$ cat src/rtl/img_rom_arbiter_if.sv
// Bundles the image-ROM arbiter's requester, ROM and status signals.
// The slave modport is the arbiter; the master modport is its environment.
interface img_rom_arbiter_if #(
  parameter int AW = 15,
  parameter int DW = 8
);
  logic          blank;
  logic          disp_req;
  logic [AW-1:0] disp_addr;
  logic          disp_gnt;
  logic          disp_rvalid;
  logic [DW-1:0] disp_rdata;
  logic          dec_req;
  logic [AW-1:0] dec_addr;
  logic          dec_gnt;
  logic          dec_rvalid;
  logic [DW-1:0] dec_rdata;
  logic          rom_en;
  logic [AW-1:0] rom_addr;
  logic [DW-1:0] rom_dout;
  logic          dec_starved;

  modport slave (
    input  blank, disp_req, disp_addr, dec_req, dec_addr, rom_dout,
    output disp_gnt, disp_rvalid, disp_rdata, dec_gnt, dec_rvalid, dec_rdata,
           rom_en, rom_addr, dec_starved
  );

  modport master (
    output blank, disp_req, disp_addr, dec_req, dec_addr, rom_dout,
    input  disp_gnt, disp_rvalid, disp_rdata, dec_gnt, dec_rvalid, dec_rdata,
           rom_en, rom_addr, dec_starved
  );
endinterface

$ cat src/rtl/img_rom_arbiter.sv
// Shares the single-port image ROM between the display sprite fetch and the
// decrypter, with blanking-based priority and a decrypter starvation guard.
module img_rom_arbiter #(
  parameter int AW       = 15,
  parameter int DW       = 8,
  parameter int RD_LAT   = 1,
  parameter int MAX_WAIT = 16
) (
  input  logic             clk,
  input  logic             rst,
  img_rom_arbiter_if.slave bus
);
  localparam int CW    = $clog2(MAX_WAIT + 1);
  localparam int DEPTH = RD_LAT + 1;
  localparam logic [CW-1:0] MAX_CNT = CW'(MAX_WAIT);

  logic          disp_gnt_s;
  logic          dec_gnt_s;
  logic          dec_first_s;
  logic          disp_acc_s;
  logic          dec_acc_s;
  logic [CW-1:0] wait_cnt_r;
  logic [CW-1:0] wait_cnt_nxt_s;
  logic          dec_starved_r;
  logic          rom_en_r;
  logic [AW-1:0] rom_addr_r;
  logic [DEPTH-1:0] pipe_vld_r;
  logic [DEPTH-1:0] pipe_tag_r;
  logic          exit_vld_s;
  logic          exit_tag_s;
  logic          disp_rvalid_r;
  logic          dec_rvalid_r;
  logic [DW-1:0] disp_rdata_r;
  logic [DW-1:0] dec_rdata_r;

  // Priority arbitration: decrypter first in blanking or when starved.
  always_comb begin
    disp_gnt_s  = 1'b0;
    dec_gnt_s   = 1'b0;
    dec_first_s = bus.blank || (wait_cnt_r == MAX_CNT);
    if (!rst) begin
      disp_gnt_s = 1'b0;
      dec_gnt_s  = 1'b0;
    end else if (dec_first_s) begin
      if (bus.dec_req) begin
        dec_gnt_s = 1'b1;
      end else begin
        disp_gnt_s = bus.disp_req;
      end
    end else begin
      if (bus.disp_req) begin
        disp_gnt_s = 1'b1;
      end else begin
        dec_gnt_s = bus.dec_req;
      end
    end
  end

  assign disp_acc_s = bus.disp_req && disp_gnt_s;
  assign dec_acc_s  = bus.dec_req && dec_gnt_s;

  // Wait counter next value: count denied decrypter cycles, saturating.
  always_comb begin
    wait_cnt_nxt_s = wait_cnt_r;
    if (!bus.dec_req || dec_gnt_s) begin
      wait_cnt_nxt_s = {CW{1'b0}};
    end else if (wait_cnt_r == MAX_CNT) begin
      wait_cnt_nxt_s = wait_cnt_r;
    end else begin
      wait_cnt_nxt_s = wait_cnt_r + CW'(1);
    end
  end

  // Wait counter and starvation flag; the flag tracks the counter's new value
  // so it is high in the same cycle the forced grant is taken.
  always_ff @(posedge clk or negedge rst) begin
    if (!rst) begin
      wait_cnt_r    <= {CW{1'b0}};
      dec_starved_r <= 1'b0;
    end else begin
      wait_cnt_r    <= wait_cnt_nxt_s;
      dec_starved_r <= (wait_cnt_nxt_s == MAX_CNT);
    end
  end

  // ROM issue register: address only moves on an accepted request.
  always_ff @(posedge clk or negedge rst) begin
    if (!rst) begin
      rom_en_r   <= 1'b0;
      rom_addr_r <= {AW{1'b0}};
    end else begin
      rom_en_r <= disp_acc_s || dec_acc_s;
      if (disp_acc_s) begin
        rom_addr_r <= bus.disp_addr;
      end else if (dec_acc_s) begin
        rom_addr_r <= bus.dec_addr;
      end else begin
        rom_addr_r <= rom_addr_r;
      end
    end
  end

  // Valid/tag pipeline matching ROM latency (tag 1 = decrypter).
  always_ff @(posedge clk or negedge rst) begin
    if (!rst) begin
      pipe_vld_r <= {DEPTH{1'b0}};
      pipe_tag_r <= {DEPTH{1'b0}};
    end else begin
      pipe_vld_r <= {pipe_vld_r[DEPTH-2:0], disp_acc_s || dec_acc_s};
      pipe_tag_r <= {pipe_tag_r[DEPTH-2:0], dec_acc_s};
    end
  end

  assign exit_vld_s = pipe_vld_r[RD_LAT];
  assign exit_tag_s = pipe_tag_r[RD_LAT];

  // Return path: capture ROM data into the tagged port only.
  always_ff @(posedge clk or negedge rst) begin
    if (!rst) begin
      disp_rvalid_r <= 1'b0;
      dec_rvalid_r  <= 1'b0;
      disp_rdata_r  <= {DW{1'b0}};
      dec_rdata_r   <= {DW{1'b0}};
    end else begin
      disp_rvalid_r <= exit_vld_s && !exit_tag_s;
      dec_rvalid_r  <= exit_vld_s && exit_tag_s;
      if (exit_vld_s && !exit_tag_s) begin
        disp_rdata_r <= bus.rom_dout;
      end else begin
        disp_rdata_r <= disp_rdata_r;
      end
      if (exit_vld_s && exit_tag_s) begin
        dec_rdata_r <= bus.rom_dout;
      end else begin
        dec_rdata_r <= dec_rdata_r;
      end
    end
  end

  assign bus.disp_gnt    = disp_gnt_s;
  assign bus.dec_gnt     = dec_gnt_s;
  assign bus.rom_en      = rom_en_r;
  assign bus.rom_addr    = rom_addr_r;
  assign bus.disp_rvalid = disp_rvalid_r;
  assign bus.dec_rvalid  = dec_rvalid_r;
  assign bus.disp_rdata  = disp_rdata_r;
  assign bus.dec_rdata   = dec_rdata_r;
  assign bus.dec_starved = dec_starved_r;
endmodule
$ cat src/flat_wrapper.sv
// flat-port wrapper written by rule: the top's interface ports become plain ports
module img_rom_arbiter_flat 
#(
  parameter int AW       = 15,
  parameter int DW       = 8,
  parameter int RD_LAT   = 1,
  parameter int MAX_WAIT = 16
)
  (clk, rst, bus_blank, bus_disp_req, bus_disp_addr, bus_dec_req, bus_dec_addr, bus_rom_dout, bus_disp_gnt, bus_disp_rvalid, bus_disp_rdata, bus_dec_gnt, bus_dec_rvalid, bus_dec_rdata, bus_rom_en, bus_rom_addr, bus_dec_starved);
  img_rom_arbiter_if #(.AW(AW), .DW(DW)) bus_i ();
  input  logic clk;
  input  logic rst;
  input wire logic [$bits(bus_i.blank)-1:0] bus_blank;
  input wire logic [$bits(bus_i.disp_req)-1:0] bus_disp_req;
  input wire logic [$bits(bus_i.disp_addr)-1:0] bus_disp_addr;
  input wire logic [$bits(bus_i.dec_req)-1:0] bus_dec_req;
  input wire logic [$bits(bus_i.dec_addr)-1:0] bus_dec_addr;
  input wire logic [$bits(bus_i.rom_dout)-1:0] bus_rom_dout;
  output wire logic [$bits(bus_i.disp_gnt)-1:0] bus_disp_gnt;
  output wire logic [$bits(bus_i.disp_rvalid)-1:0] bus_disp_rvalid;
  output wire logic [$bits(bus_i.disp_rdata)-1:0] bus_disp_rdata;
  output wire logic [$bits(bus_i.dec_gnt)-1:0] bus_dec_gnt;
  output wire logic [$bits(bus_i.dec_rvalid)-1:0] bus_dec_rvalid;
  output wire logic [$bits(bus_i.dec_rdata)-1:0] bus_dec_rdata;
  output wire logic [$bits(bus_i.rom_en)-1:0] bus_rom_en;
  output wire logic [$bits(bus_i.rom_addr)-1:0] bus_rom_addr;
  output wire logic [$bits(bus_i.dec_starved)-1:0] bus_dec_starved;
  assign bus_i.blank = bus_blank;
  assign bus_i.disp_req = bus_disp_req;
  assign bus_i.disp_addr = bus_disp_addr;
  assign bus_i.dec_req = bus_dec_req;
  assign bus_i.dec_addr = bus_dec_addr;
  assign bus_i.rom_dout = bus_rom_dout;
  assign bus_disp_gnt = bus_i.disp_gnt;
  assign bus_disp_rvalid = bus_i.disp_rvalid;
  assign bus_disp_rdata = bus_i.disp_rdata;
  assign bus_dec_gnt = bus_i.dec_gnt;
  assign bus_dec_rvalid = bus_i.dec_rvalid;
  assign bus_dec_rdata = bus_i.dec_rdata;
  assign bus_rom_en = bus_i.rom_en;
  assign bus_rom_addr = bus_i.rom_addr;
  assign bus_dec_starved = bus_i.dec_starved;
  img_rom_arbiter #(.AW(AW), .DW(DW), .RD_LAT(RD_LAT), .MAX_WAIT(MAX_WAIT)) u_core (.clk(clk), .rst(rst), .bus(bus_i));
endmodule
$ cat config.mk
export PLATFORM = asap7
export DESIGN_NAME = img_rom_arbiter_flat
export DESIGN_NICKNAME = d
export VERILOG_FILES = /design/src/rtl/img_rom_arbiter_if.sv /design/src/rtl/img_rom_arbiter.sv /design/src/flat_wrapper.sv
export SDC_FILE = /design/constraint.sdc
export NUM_CORES = 1
export LEC_CHECK = 0
export BUFFER_PORTS_ARGS = -buffer_cell BUFx2_ASAP7_75t_R
export CORE_ASPECT_RATIO = 2
export CORE_MARGIN = 1
export CORE_UTILIZATION = 54
export CORNER = WC
export DETAILED_ROUTE_END_ITERATION = 16
export HOLD_SLACK_MARGIN = 10.0
export PLACE_DENSITY = 0.83
export SLEW_MARGIN = 20
export SYNTH_ARGS = -nofsm -noshare
export SYNTH_HDL_FRONTEND = slang
export SYNTH_SLANG_ARGS = --single-unit
$ cat constraint.sdc
# times in ps, capacitances in fF
create_clock -name clk -period 537 [get_ports clk]
set_clock_uncertainty 5 [all_clocks]
set_input_delay 53.7 -clock clk [delete_from_list [all_inputs] [get_ports clk]]
set_output_delay 53.7 -clock clk [all_outputs]
set_load 2 [all_outputs]
# --- Yosys cells after proc, flatten, opt, wreduce, memory -nomap -nowiden ---
# Index checks and enable logic that the tools add are counted.
classes:
  n_mul: 0
  add_sub_neg: 1
  magnitude_cmp: 0
  n_shift: 0
  bitwise_logic: 0
  eq_ne: 2
  div_mod_pow: 0
  reduce_logical: 10
  mux: 12
op_table:
  columns: ["operator", "count"]
  rows:
  - ["$mux 15", 2]
  - ["$eq 5x5->1 const B", 2]
  - ["$mux 5", 2]
  - ["$mux 1", 8]
  - ["$add 5x1->5 const B", 1]
  - ["$logic_and 1x1->1", 4]
  - ["$logic_or 1x1->1", 3]
  - ["$logic_not 1->1", 2]
  - ["$reduce_bool 2->1", 1]
word_totals:
  latch_bits: 0
  in_bits: 43
  ramBits: 0
  rom_bits: 0
  out_inout_bits: 37
  ff_bits: 44
  n_memories: 0

# --- Depth between registers and ports, before layout ---
# Gate-level depths: netlist of run 1.
depth:
  depth_word: 7
  depth_mapped: 6

# --- Worst setup path after synthesis of run 1 ---
# Ideal clock, no wire load.
synth_path:
  path_type: "register -> register"
  from: "register u_core.wait_cnt_r[0]"
  to: "register u_core.rom_addr_r[0], in the netlist u_core.bus.rom_addr[0]"
  path_stages_with_launch: 7
  setup_ps: 35.4
  n_path_buf: 1
  arrival_ps: 335.9
  setup_slack_ps: 160.8
  path_cell_list: "DFFASRHQNx1 > INVx2 > OR5x1 > AO21x2 > INVx5 > BUFx12f > AO221x2"
synth_between:
  elab_chain_cells: 6
  elab_cells_between_ends: 10
synth_lines:
  columns: ["element", "line_no", "rtl"]
  rows:
  - ["start: declaration", "img_rom_arbiter.sv:22", "logic [CW-1:0] wait_cnt_r;"]
  - ["start signal: assignment", "img_rom_arbiter.sv:78", "wait_cnt_r <= {CW{1'b0}};"]
  - ["start signal: assignment", "img_rom_arbiter.sv:81", "wait_cnt_r <= wait_cnt_nxt_s;"]
  - ["$eq 5x5->1", "img_rom_arbiter.sv:40", "dec_first_s = bus.blank || (wait_cnt_r == MAX_CNT);"]
  - ["$logic_or 1x1->1", "img_rom_arbiter.sv:40", null]
  - ["$mux 1", "img_rom_arbiter.sv:44", "end else if (dec_first_s) begin"]
  - ["$mux 1", "img_rom_arbiter.sv:41", "if (!rst) begin"]
  - ["named net bus_dec_gnt", "flat_wrapper.sv:22", "output wire logic [$bits(bus_i.dec_gnt)-1:0] bus_dec_gnt;"]
  - ["$logic_and 1x1->1", "img_rom_arbiter.sv:60", "assign dec_acc_s = bus.dec_req && dec_gnt_s;"]
  - ["$reduce_bool 2->1 (no line)", null, null]
  - ["end signal: assignment", "img_rom_arbiter.sv:90", "rom_addr_r <= {AW{1'b0}};"]
  - ["end signal: assignment", "img_rom_arbiter.sv:94", "rom_addr_r <= bus.disp_addr;"]
  - ["end signal: assignment", "img_rom_arbiter.sv:96", "rom_addr_r <= bus.dec_addr;"]
  - ["end: declaration", "img_rom_arbiter.sv:26", "logic [AW-1:0] rom_addr_r;"]
# The timed path passes the listed nets, and every way through them passes these cells.
# A chain may end at the register's enable or synchronous reset.

# --- Worst setup path after layout of run 1 ---
layout_path:
  from: "register u_core.wait_cnt_r[0]"
  to: "output bus_dec_gnt"
layout_between:
  elab_chain_cells: 4
layout_lines:
  columns: ["element", "line_no"]
  rows:
  - ["$eq 5x5->1", "img_rom_arbiter.sv:40"]
  - ["$logic_or 1x1->1", "img_rom_arbiter.sv:40"]
  - ["$mux 1", "img_rom_arbiter.sv:44"]
  - ["$mux 1", "img_rom_arbiter.sv:41"]
  - ["end: declaration", "flat_wrapper.sv:22"]
# Every way passes these cells.

==> results of run 1 <==
-- worst max-delay path, cell delays in order, from the launching register on --
cell	delay, ps
DFFASRHQNx1	123
INVx2	21
OR5x1	73
AO21x2	57
INVx5	29
BUFx2	40
-- layout by cell type, fill, tap and decap left out, types with 3 or more instances in the layout --
cell / synthesis / routed
BUFx2: 4 / 130
INVx1: 43 / 43
DFFASRHQNx1: 43 / 43
TIEHIx1: 1 / 43
NOR2x1: 33 / 33
AO21x1: 16 / 16
AO221x2: 9 / 9
AO221x1: 6 / 6
NAND2x1: 3 / 3
AND4x2: 3 / 3
-- flip-flops by register name, indices dropped and copies added, names as in the netlist --
register and flops:
u_core.pipe_tag_r 2, u_core.pipe_vld_r 2, u_core.wait_cnt_r 5, u_core.bus.dec_rvalid 1, u_core.bus.disp_rvalid 1, u_core.bus.dec_rdata 8, u_core.bus.rom_addr 15, u_core.bus.disp_rdata 8
u_core.bus.dec_starved 1
-- how the worst min path moves through the flow --
stage	start	endpoint
after floorplan	rst	u_core.bus.dec_rdata[0]
after global placement	rst	u_core.wait_cnt_r[3]
after detailed placement	rst	u_core.wait_cnt_r[1]
after CTS	rst	u_core.wait_cnt_r[3]
after global routing	bus_rom_dout[7]	u_core.bus.disp_rdata[7]
final	bus_rom_dout[7]	u_core.bus.disp_rdata[7]
-- power groups by stage --
stage	Combinational (mW)	Sequential (mW)	Clock, mW
5_1_grt	0.0577	0.0774	0.0430
6_report	0.0546	0.0768	0.0402
2_1_floorplan	0.0301	0.0774	0
3_5_place_dp	0.0475	0.0784	0
3_3_place_gp	0.0470	0.0781	0
4_1_cts	0.0541	0.0768	0.0411
-- layout make-up --
class                           instances  area, µm²
Clock buffer                            8     0.7873
Fill cell                             225      9.404
Inverter                               45      2.041
Multi-Input combinational cell         87      9.010
Sequential cell                        43      16.30
Tap cell                               74      2.158
Tie cell                               43      1.881
Timing Repair Buffer                  125      9.127
-- logic make-up after synthesis --
group	Yosys count	share of synthesized area
xor gates and xnor gates	1	0.005661
AOI/OAI and AO/OA	37	0.1554
buffers and inverters	54	0.1050
DFF	43	0.5754
and+or+nand+nor	49	0.1570
other	1	0.001544
-- per-layer routing --
metal / share of wire / track usage
M2: 0.28 / 0.1603
M3: 0.55 / 0.2003
M4: 0.13 / 0.04209
M5: 0.052 / 0.04092
M6: 0 / 0
M7: 0 / 0
-- what timing repair did --
action / 4_1_cts / 5_1_grt
resized for setup: 0 / 0
hold endpoints to repair: 38 / 8
hold buffers: 41 / 4
setup buffers: 0 / 0
==> reports/results.ini, run 1 <==
[clocking]
cts.sinks=43
htree_levels=2
cts_tree=built
clock_latency_ps=80
root_buffer=BUFx2
cts_buffers=5
path_clk_slew_ps=54
clockBufferDepth=2

[timing]
fin_ws_ps=51.70
slew_violations=0
finalCritPeriodShare=0.9037
rsz0062_at_grt=false
fin_hold_ws_ps=19.54
slew_headroom=0.2917
hold_viol=0
worst_slew_pin_slew_ps=226.7
setup_viol=0
finalSetupTns_ps=0
period_needed_ps=485.3
fmax_mhz=2061

[floorplanning]
fp.dieW_um=7.121
ios=80
start_util=0.5587
die_h_um=12.24
rows=37
core_area_um2=50.71
die_area_um2=87.18

[finish]
drive_above_1_share=0.4473
layout.nets=393
area_growth_pct=45.81
fin_area_um2=41.31
diodes=0
fin_util=0.8145
final_cell_count_no_fill=425

[setup_path]
r2r-end=u_core.bus.rom_addr[11]
r2r_setup_slack_ps=121
setup.worst_path.start=u_core.wait_cnt_r[0]
arrival_ps=427
crit_path_end=bus_dec_gnt
rr_worst_depth=6
end_kind=output pin
required_ps=478
crit_type=reg -> out
start_kind=flip-flop
cp_max_fo=17
rr_startpoint=u_core.wait_cnt_r[0]

[min_path]
hold_depth=3
min-delay-path-class=in -> reg

[routing]
wl_m2_um=169
first_pass_iters=4
vias=2258
drc_errors=0
routed_via_density=5.313
wl_m4_um=77
drt-wirelength-per-cell_um=1.445
first_iter_violations=79
ant_nets=0
dr_wl_m3_um=335
routed_wl_um=614

[global_route]
track_usage=0.09132
overflow=0
grt_max_degree=40
grt_pass1_vias=2260
grt_pass1_wl_um=1003

[power_and_ir_drop]
p_clk_frac=0.234
ir_drop_mv=2.106
p_leak_nw=362.0
power-per-cell-area_nw_per_um2=4152
finalPower_mw=0.1715
power_frac_seq=0.448
power_switching_mw=0.05438
share_comb_of_total_power=0.318
internal_power_mw=0.1168
switching_share=0.3171

[job]
maxCapViolCount=0

[synth]
yosys-top-cells-area=DFFASRHQNx1, NOR2x1, INVx1
synthFlopType=DFFASRHQNx1
syn-instance-count=185
synthTopCellsByCount=DFFASRHQNx1, INVx1, NOR2x1
seq_area_frac_synth=0.5754
yosysTopAreaCellShare=0.5754
synth_area_per_cell_um2=0.1531
netlist_area_um2=28.33
synth_seq_cells=43
async_reset_ff_frac=1.000
yosysTopAreaCell=DFFASRHQNx1
ys_types=27
yosysWarnings=1

[placement]
placedCellCount=372
dpl_worst_slack_ps=152.5
hpwl_um=465.3
io_buffers=79
place_area_um2=37.22
gp_congestion=0.5159

[outcome]
run_status=complete, no violations

Power figures use the tool's default switching activity.
==> run 2: changes to the inputs <==
CAP_MARGIN = 20   (was not set)
CORE_UTILIZATION = 30   (was 54)
PLACE_DENSITY = 0.51   (was 0.83)
REMOVE_ABC_BUFFERS = 1   (was not set)
==> reports/results.ini, run 2 (synthesized netlist as in run 1, its figures left out) <==
[outcome]
run_status=complete, no violations

[clocking]
clockBufferDepth=2  ; unchanged
path_clk_slew_ps=38  ; -16 ps
cts.sinks=43  ; unchanged
holdBufCountCts=40  ; -2.4%
post-cts-setup-buffers=0  ; unchanged
ctsResizeCount=0  ; unchanged
clock_latency_ps=82  ; +2 ps
cts_tree=built
cts_buffers=5  ; unchanged
root_buffer=BUFx4
htree_levels=2  ; unchanged

[power_and_ir_drop]
finalPower_mw=0.1758  ; +2.5%
ir_drop_mv=1.176  ; -44%
power-per-cell-area_nw_per_um2=4203  ; +1.2%
p_leak_nw=360.6  ; -0.39%

[setup_path]
r2r_setup_slack_ps=118  ; -3 ps
cp_max_fo=17  ; unchanged
r2r-end=u_core.bus.rom_addr[4]
crit_type=reg -> out
rr_startpoint=u_core.wait_cnt_r[0]
arrival_ps=429  ; +2 ps
rr_worst_depth=4  ; -2
cp_slowest_cell=DFFASRHQNx1
start_kind=flip-flop
cpLargestDelayFamily=flip-flops
end_kind=output pin
crit_path_end=bus_dec_gnt
setup.worst_path.start=u_core.wait_cnt_r[0]
required_ps=478  ; about the same
critPathMaxStageDelay_ps=117  ; -6 ps
cp_num_cells=5  ; unchanged
cp_num_buf_inv=3  ; unchanged
crit_chain=INVx2 -> OR5x1 -> AO21x2 -> INVx5 -> BUFx2

[timing]
fin_ws_ps=49.79  ; -1.913 ps
slew_violations=0  ; unchanged
fin_hold_ws_ps=21.64  ; +2.101 ps
rsz0062_at_grt=false
finalSetupTns_ps=0  ; unchanged
finalCritPeriodShare=0.9073  ; +0.003562
hold_viol=0  ; unchanged
fmax_mhz=2053  ; -0.39%
period_needed_ps=487.2  ; +1.913 ps
slew_headroom=0.2961  ; +0.004408
worst_slew_pin_slew_ps=225.3  ; -1.411 ps
setup_viol=0  ; unchanged

[finish]
final_common_cell=BUFx2
largest_register_ffs=15  ; unchanged
fin_util=0.4552  ; -0.3593
diodes=0  ; unchanged
fin_area_um2=41.82  ; +1.2%
layout.nets=388  ; -1.3%
drive_above_1_share=0.4393  ; -0.007987
final_cell_mix=BUFx2, INVx1, DFFASRHQNx1, TIEHIx1, NOR2x1
area_growth_pct=47.61
final_cell_count_no_fill=446  ; +4.9%

[routing]
dr_wl_m3_um=328  ; -2.1%
first_pass_iters=4  ; unchanged
wl_m2_um=198  ; +17%
routed_wl_um=639  ; +4.1%
routed_via_density=4.917  ; -7.5%
drt-wirelength-per-cell_um=1.433  ; -0.83%
ant_nets=0  ; unchanged
drc_errors=0  ; unchanged
wl_m4_um=69  ; -10%
first_iter_violations=63  ; -20%
vias=2193  ; -2.9%

[min_path]
min-delay-path-class=in -> reg

[floorplanning]
fp.dieW_um=8.871  ; +25%
die_area_um2=139.6  ; +60%
die_h_um=15.74  ; +29%
start_util=0.3084  ; -0.2502
ios=80  ; unchanged
core_area_um2=91.85  ; +81%
rows=50  ; +35%

[placement]
hpwl_um=470.9  ; +1.2%
place_area_um2=38.02  ; +2.2%
gp_congestion=0.5084  ; -1.5%
dpl_worst_slack_ps=145.1  ; -7.348 ps
io_buffers=79  ; unchanged
placedCellCount=398  ; +7.0%

[global_route]
track_usage=0.05932  ; -0.03200
grt_max_degree=46  ; +15%
grt_pass1_vias=2288  ; +1.2%
grt_pass1_wl_um=1045  ; +4.2%
overflow=0  ; unchanged

[job]
maxCapViolCount=0  ; unchanged

-- run 2: changes by cell type in the layout (fill, tap and decap cells not counted), sizes merged --
cell / delta
INV: +1
BUF: -6
-- run 2: power by group --
part	switching (mW)	total, mW	internal, mW
Combinational	0.0248	0.0536	0.0285
Sequential	0.00719	0.0768	0.0695
Clock	0.0239	0.0454	0.0214
-- run 2: tightest hold or removal path, delay by kind of cell --
kind,cells,cell delay [ps]
buffers and inverters,2,51
AOI/OAI and AO/OA,1,31
-- run 2: cell type report --
class / count / area (µm²)
clock buffers: 7 / 0.7873
clock inverters: 1 / 0.08748
fillers: 524 / 50.04
inverters: 45 / 2.041
multi-input cells: 87 / 9.010
flip-flops and latches: 43 / 16.30
well taps: 100 / 2.916
tie cells: 43 / 1.881
repair buffers: 120 / 8.792
-- run 2: worst min-delay path by stage --
stage	startpoint	to	slack (ps)	cells after the start
floorplan	rst	u_core.bus.dec_rdata[0]	20	0
global placement	u_core.pipe_tag_r[0]	u_core.pipe_tag_r[1]	63	1
detailed placement	u_core.pipe_tag_r[0]	u_core.pipe_tag_r[1]	63	1
CTS	bus_rom_dout[3]	u_core.bus.disp_rdata[3]	19	3
global route	bus_rom_dout[3]	u_core.bus.disp_rdata[3]	16	3
finish	bus_rom_dout[4]	u_core.bus.dec_rdata[4]	22	3
-- run 2: per-layer routing --
layer / vias to the layer above / GRT usage / share of wire
M1: 863 / - / -
M2: 1166 / 0.1040 / 0.31
M3: 123 / 0.1313 / 0.51
M4: 41 / 0.02745 / 0.11
M5: 0 / 0.02543 / 0.066
M6: 0 / 0 / 0
M7: - / 0 / 0
==> run 3: changes to the inputs <==
ABC_AREA = 1   (was not set)
PLACE_DENSITY = 0.5   (was 0.51)
==> reports/results.ini, run 3 <==
[timing]
finalCritPeriodShare=0.9103  ; +0.002969
period_needed_ps=488.8  ; +1.594 ps
finalSetupTns_ps=0  ; unchanged
setup_viol=0  ; unchanged
worst_slew_pin_slew_ps=231.1  ; +5.877 ps
rsz0062_at_grt=false
slew_headroom=0.2777  ; -0.01837
slew_violations=0  ; unchanged
fmax_mhz=2046  ; -0.33%
hold_viol=0  ; unchanged

[power_and_ir_drop]
power_frac_seq=0.456  ; +0.019
ir_drop_mv=1.214  ; +3.3%
switching_share=0.3442  ; +0.02592
power_switching_mw=0.05725  ; +2.3%
power-per-cell-area_nw_per_um2=3966  ; -5.6%
p_leak_nw=385.4  ; +6.9%
internal_power_mw=0.1087  ; -9.0%
p_clk_frac=0.242  ; -0.016
share_comb_of_total_power=0.303  ; -0.002

[clocking]
cts.sinks=43  ; unchanged
ctsResizeCount=0  ; unchanged
htree_levels=2  ; unchanged
root_buffer=BUFx4
clockBufferDepth=2  ; unchanged
path_clk_slew_ps=39  ; about the same
clock_latency_ps=83  ; about the same
cts_tree=built
cts_buffers=5  ; unchanged

[setup_path]
arrival_ps=430  ; +2 ps
cp_num_buf_inv=1  ; -2
crit_chain=NAND3x1 -> OAI21x1 -> AOI21x1 -> BUFx2
critPathMaxStageDelay_ps=121  ; +4 ps
cp_slowest_cell=DFFASRHQNx1
cp_max_fo=16  ; -1
crit_type=reg -> out
end_kind=output pin
required_ps=478  ; about the same
start_kind=flip-flop
cpLargestDelayFamily=flip-flops

[synth]
ys_types=19  ; -30%
async_reset_ff_frac=1.000  ; unchanged
synthFlopType=DFFASRHQNx1
yosysTopAreaCellShare=0.5385  ; -0.03686
yosysTopAreaCell=DFFASRHQNx1
seq_area_frac_synth=0.5385  ; -0.03686
yosysWarnings=1  ; unchanged
synth_area_per_cell_um2=0.1395  ; -8.9%
yosysMostFrequentCell=INVx1
syn-instance-count=217  ; +17%
synth_seq_cells=43  ; unchanged
synthTopCellsByCount=INVx1, DFFASRHQNx1, NOR2x1
netlist_area_um2=30.27  ; +6.8%
yosys-top-cells-area=DFFASRHQNx1, NOR2x1, AND2x2

[finish]
diodes=0  ; unchanged
nFillCells=551  ; +5.2%
layout.nets=394  ; +1.5%
final_cell_mix=BUFx2, INVx1, DFFASRHQNx1, TIEHIx1, NOR2x1
area_growth_pct=38.54
largest_register_ffs=15  ; unchanged
final_cell_count_no_fill=456  ; +2.2%
drive_above_1_share=0.3807  ; -0.05862
fin_util=0.4222  ; -0.03304
final_common_cell=BUFx2

[placement]
placedCellCount=440  ; +11%
hpwl_um=512.6  ; +8.9%
io_buffers=79  ; unchanged
gp_congestion=0.5237  ; +3.0%

[floorplanning]
fp.dieW_um=9.102  ; +2.6%
ios=80  ; unchanged
die_area_um2=147.5  ; +5.6%
rows=52  ; +4.0%
core_area_um2=99.32  ; +8.1%
start_util=0.3048  ; -0.003658
die_h_um=16.20  ; +2.9%

[global_route]
grt_max_degree=44  ; -4.3%
track_usage=0.05694  ; -0.002377
grt_pass1_wl_um=1041  ; -0.38%
overflow=0  ; unchanged
grt_pass1_vias=2198  ; -3.9%

[routing]
vias=2097  ; -4.4%
wl_m4_um=65  ; -5.8%
routed_wl_um=641  ; +0.31%
wl_m2_um=217  ; +9.6%
dr_wl_m3_um=323  ; -1.5%
first_iter_violations=16  ; -75%
drc_errors=0  ; unchanged
first_pass_iters=3  ; -1
drt-wirelength-per-cell_um=1.406  ; -1.9%
ant_nets=0  ; unchanged
routed_via_density=4.599  ; -6.5%

[min_path]
min-delay-path-class=in -> reg

[outcome]
run_status=complete, no violations

[job]
maxCapViolCount=0  ; unchanged

-- run 3: logic make-up (layout without fill, tap and decap cells) --
group / count (synthesis) / in the layout / synth area share
AOI/OAI and AO/OA: 23 / 23 / 0.07707
xor gates and xnor gates: 2 / 2 / 0.01060
buffers and inverters: 50 / 143 / 0.08237
DFF: 43 / 43 / 0.5385
other: 1 / 43 / 0.001445
and+or+nand+nor: 98 / 98 / 0.2900
-- run 3: area by class of cell --
class	instances	area, µm²	share of cell area
Clock buffer	5	0.5103	0.01217
Inverter	45	1.968	0.04694
Tie cell	43	1.881	0.04485
Multi-Input combinational cell	123	11.43	0.2726
Timing Repair Buffer	90	6.576	0.1568
Sequential cell	43	16.30	0.3887
Clock inverter	3	0.2333	0.005563
Tap cell	104	3.033	0.07232
-- run 3: metal layers --
| metal | share of wire | up-vias | GRT usage |
|---|---|---|---|
| M7 | 0 | - | 0 |
| M6 | 0 | 0 | 0 |
| M2 | 0.34 | 1093 | 0.1037 |
| M3 | 0.50 | 99 | 0.1197 |
| M4 | 0.10 | 39 | 0.02930 |
| M5 | 0.053 | 0 | 0.02543 |
| M1 | - | 866 | - |
-- run 3: final timing paths --
| check | start | to | slack, ps | depth (start not counted) |
|---|---|---|---|---|
| worst max register to register | u_core.wait_cnt_r[0] | u_core.bus.rom_addr[9] | 110 | 7 |
| max in group asynchronous | rst | u_core.bus.dec_starved | 447 | 2 |
| worst min-delay path | bus_rom_dout[2] | u_core.bus.disp_rdata[2] | 20 | 3 |
| worst min register to register | u_core.pipe_tag_r[0] | u_core.pipe_tag_r[1] | 58 | 1 |
| min in group asynchronous | rst | u_core.bus.rom_addr[14] | 21 | 2 |
| worst max-delay path | u_core.wait_cnt_r[3] | bus_disp_gnt | 48 | 4 |
-- run 3: through the flow --
stage          hold slack [ps]  worst slack (ps)  instance area [µm²]  total power, mW
2_1_floorplan            20.45             126.0                31.58           0.1077
3_3_place_gp             66.31             127.1                40.61           0.1275
3_5_place_dp             65.62             116.8                40.61           0.1276
4_1_cts                  16.86             36.39                41.93           0.1689
5_1_grt                  15.19             21.64                41.93           0.1735
6_report                 20.27             48.19                41.93           0.1663
-- run 3: timing repair --
| item | in CTS | in global routing |
|---|---|---|
| endpoints found under the setup margin | 0 | 0 |
| hold buffers | 8 | 0 |
| endpoints found under the hold margin | 16 | 0 |
| setup buffers | 0 | 0 |
-- run 3: power by group through the flow --
stage	clock (mW)	combinational, mW	sequential (mW)
detailed placement	0	0.0501	0.0775
global route	0.0433	0.0537	0.0765
global placement	0	0.0501	0.0774
finish	0.0402	0.0503	0.0758
floorplan	0	0.0310	0.0767
CTS	0.0419	0.0511	0.0759
-- run 3: worst min-delay path, cell delays in order --
cell	delay (ps)
BUFx2	23
BUFx2	28
AO21x1	31
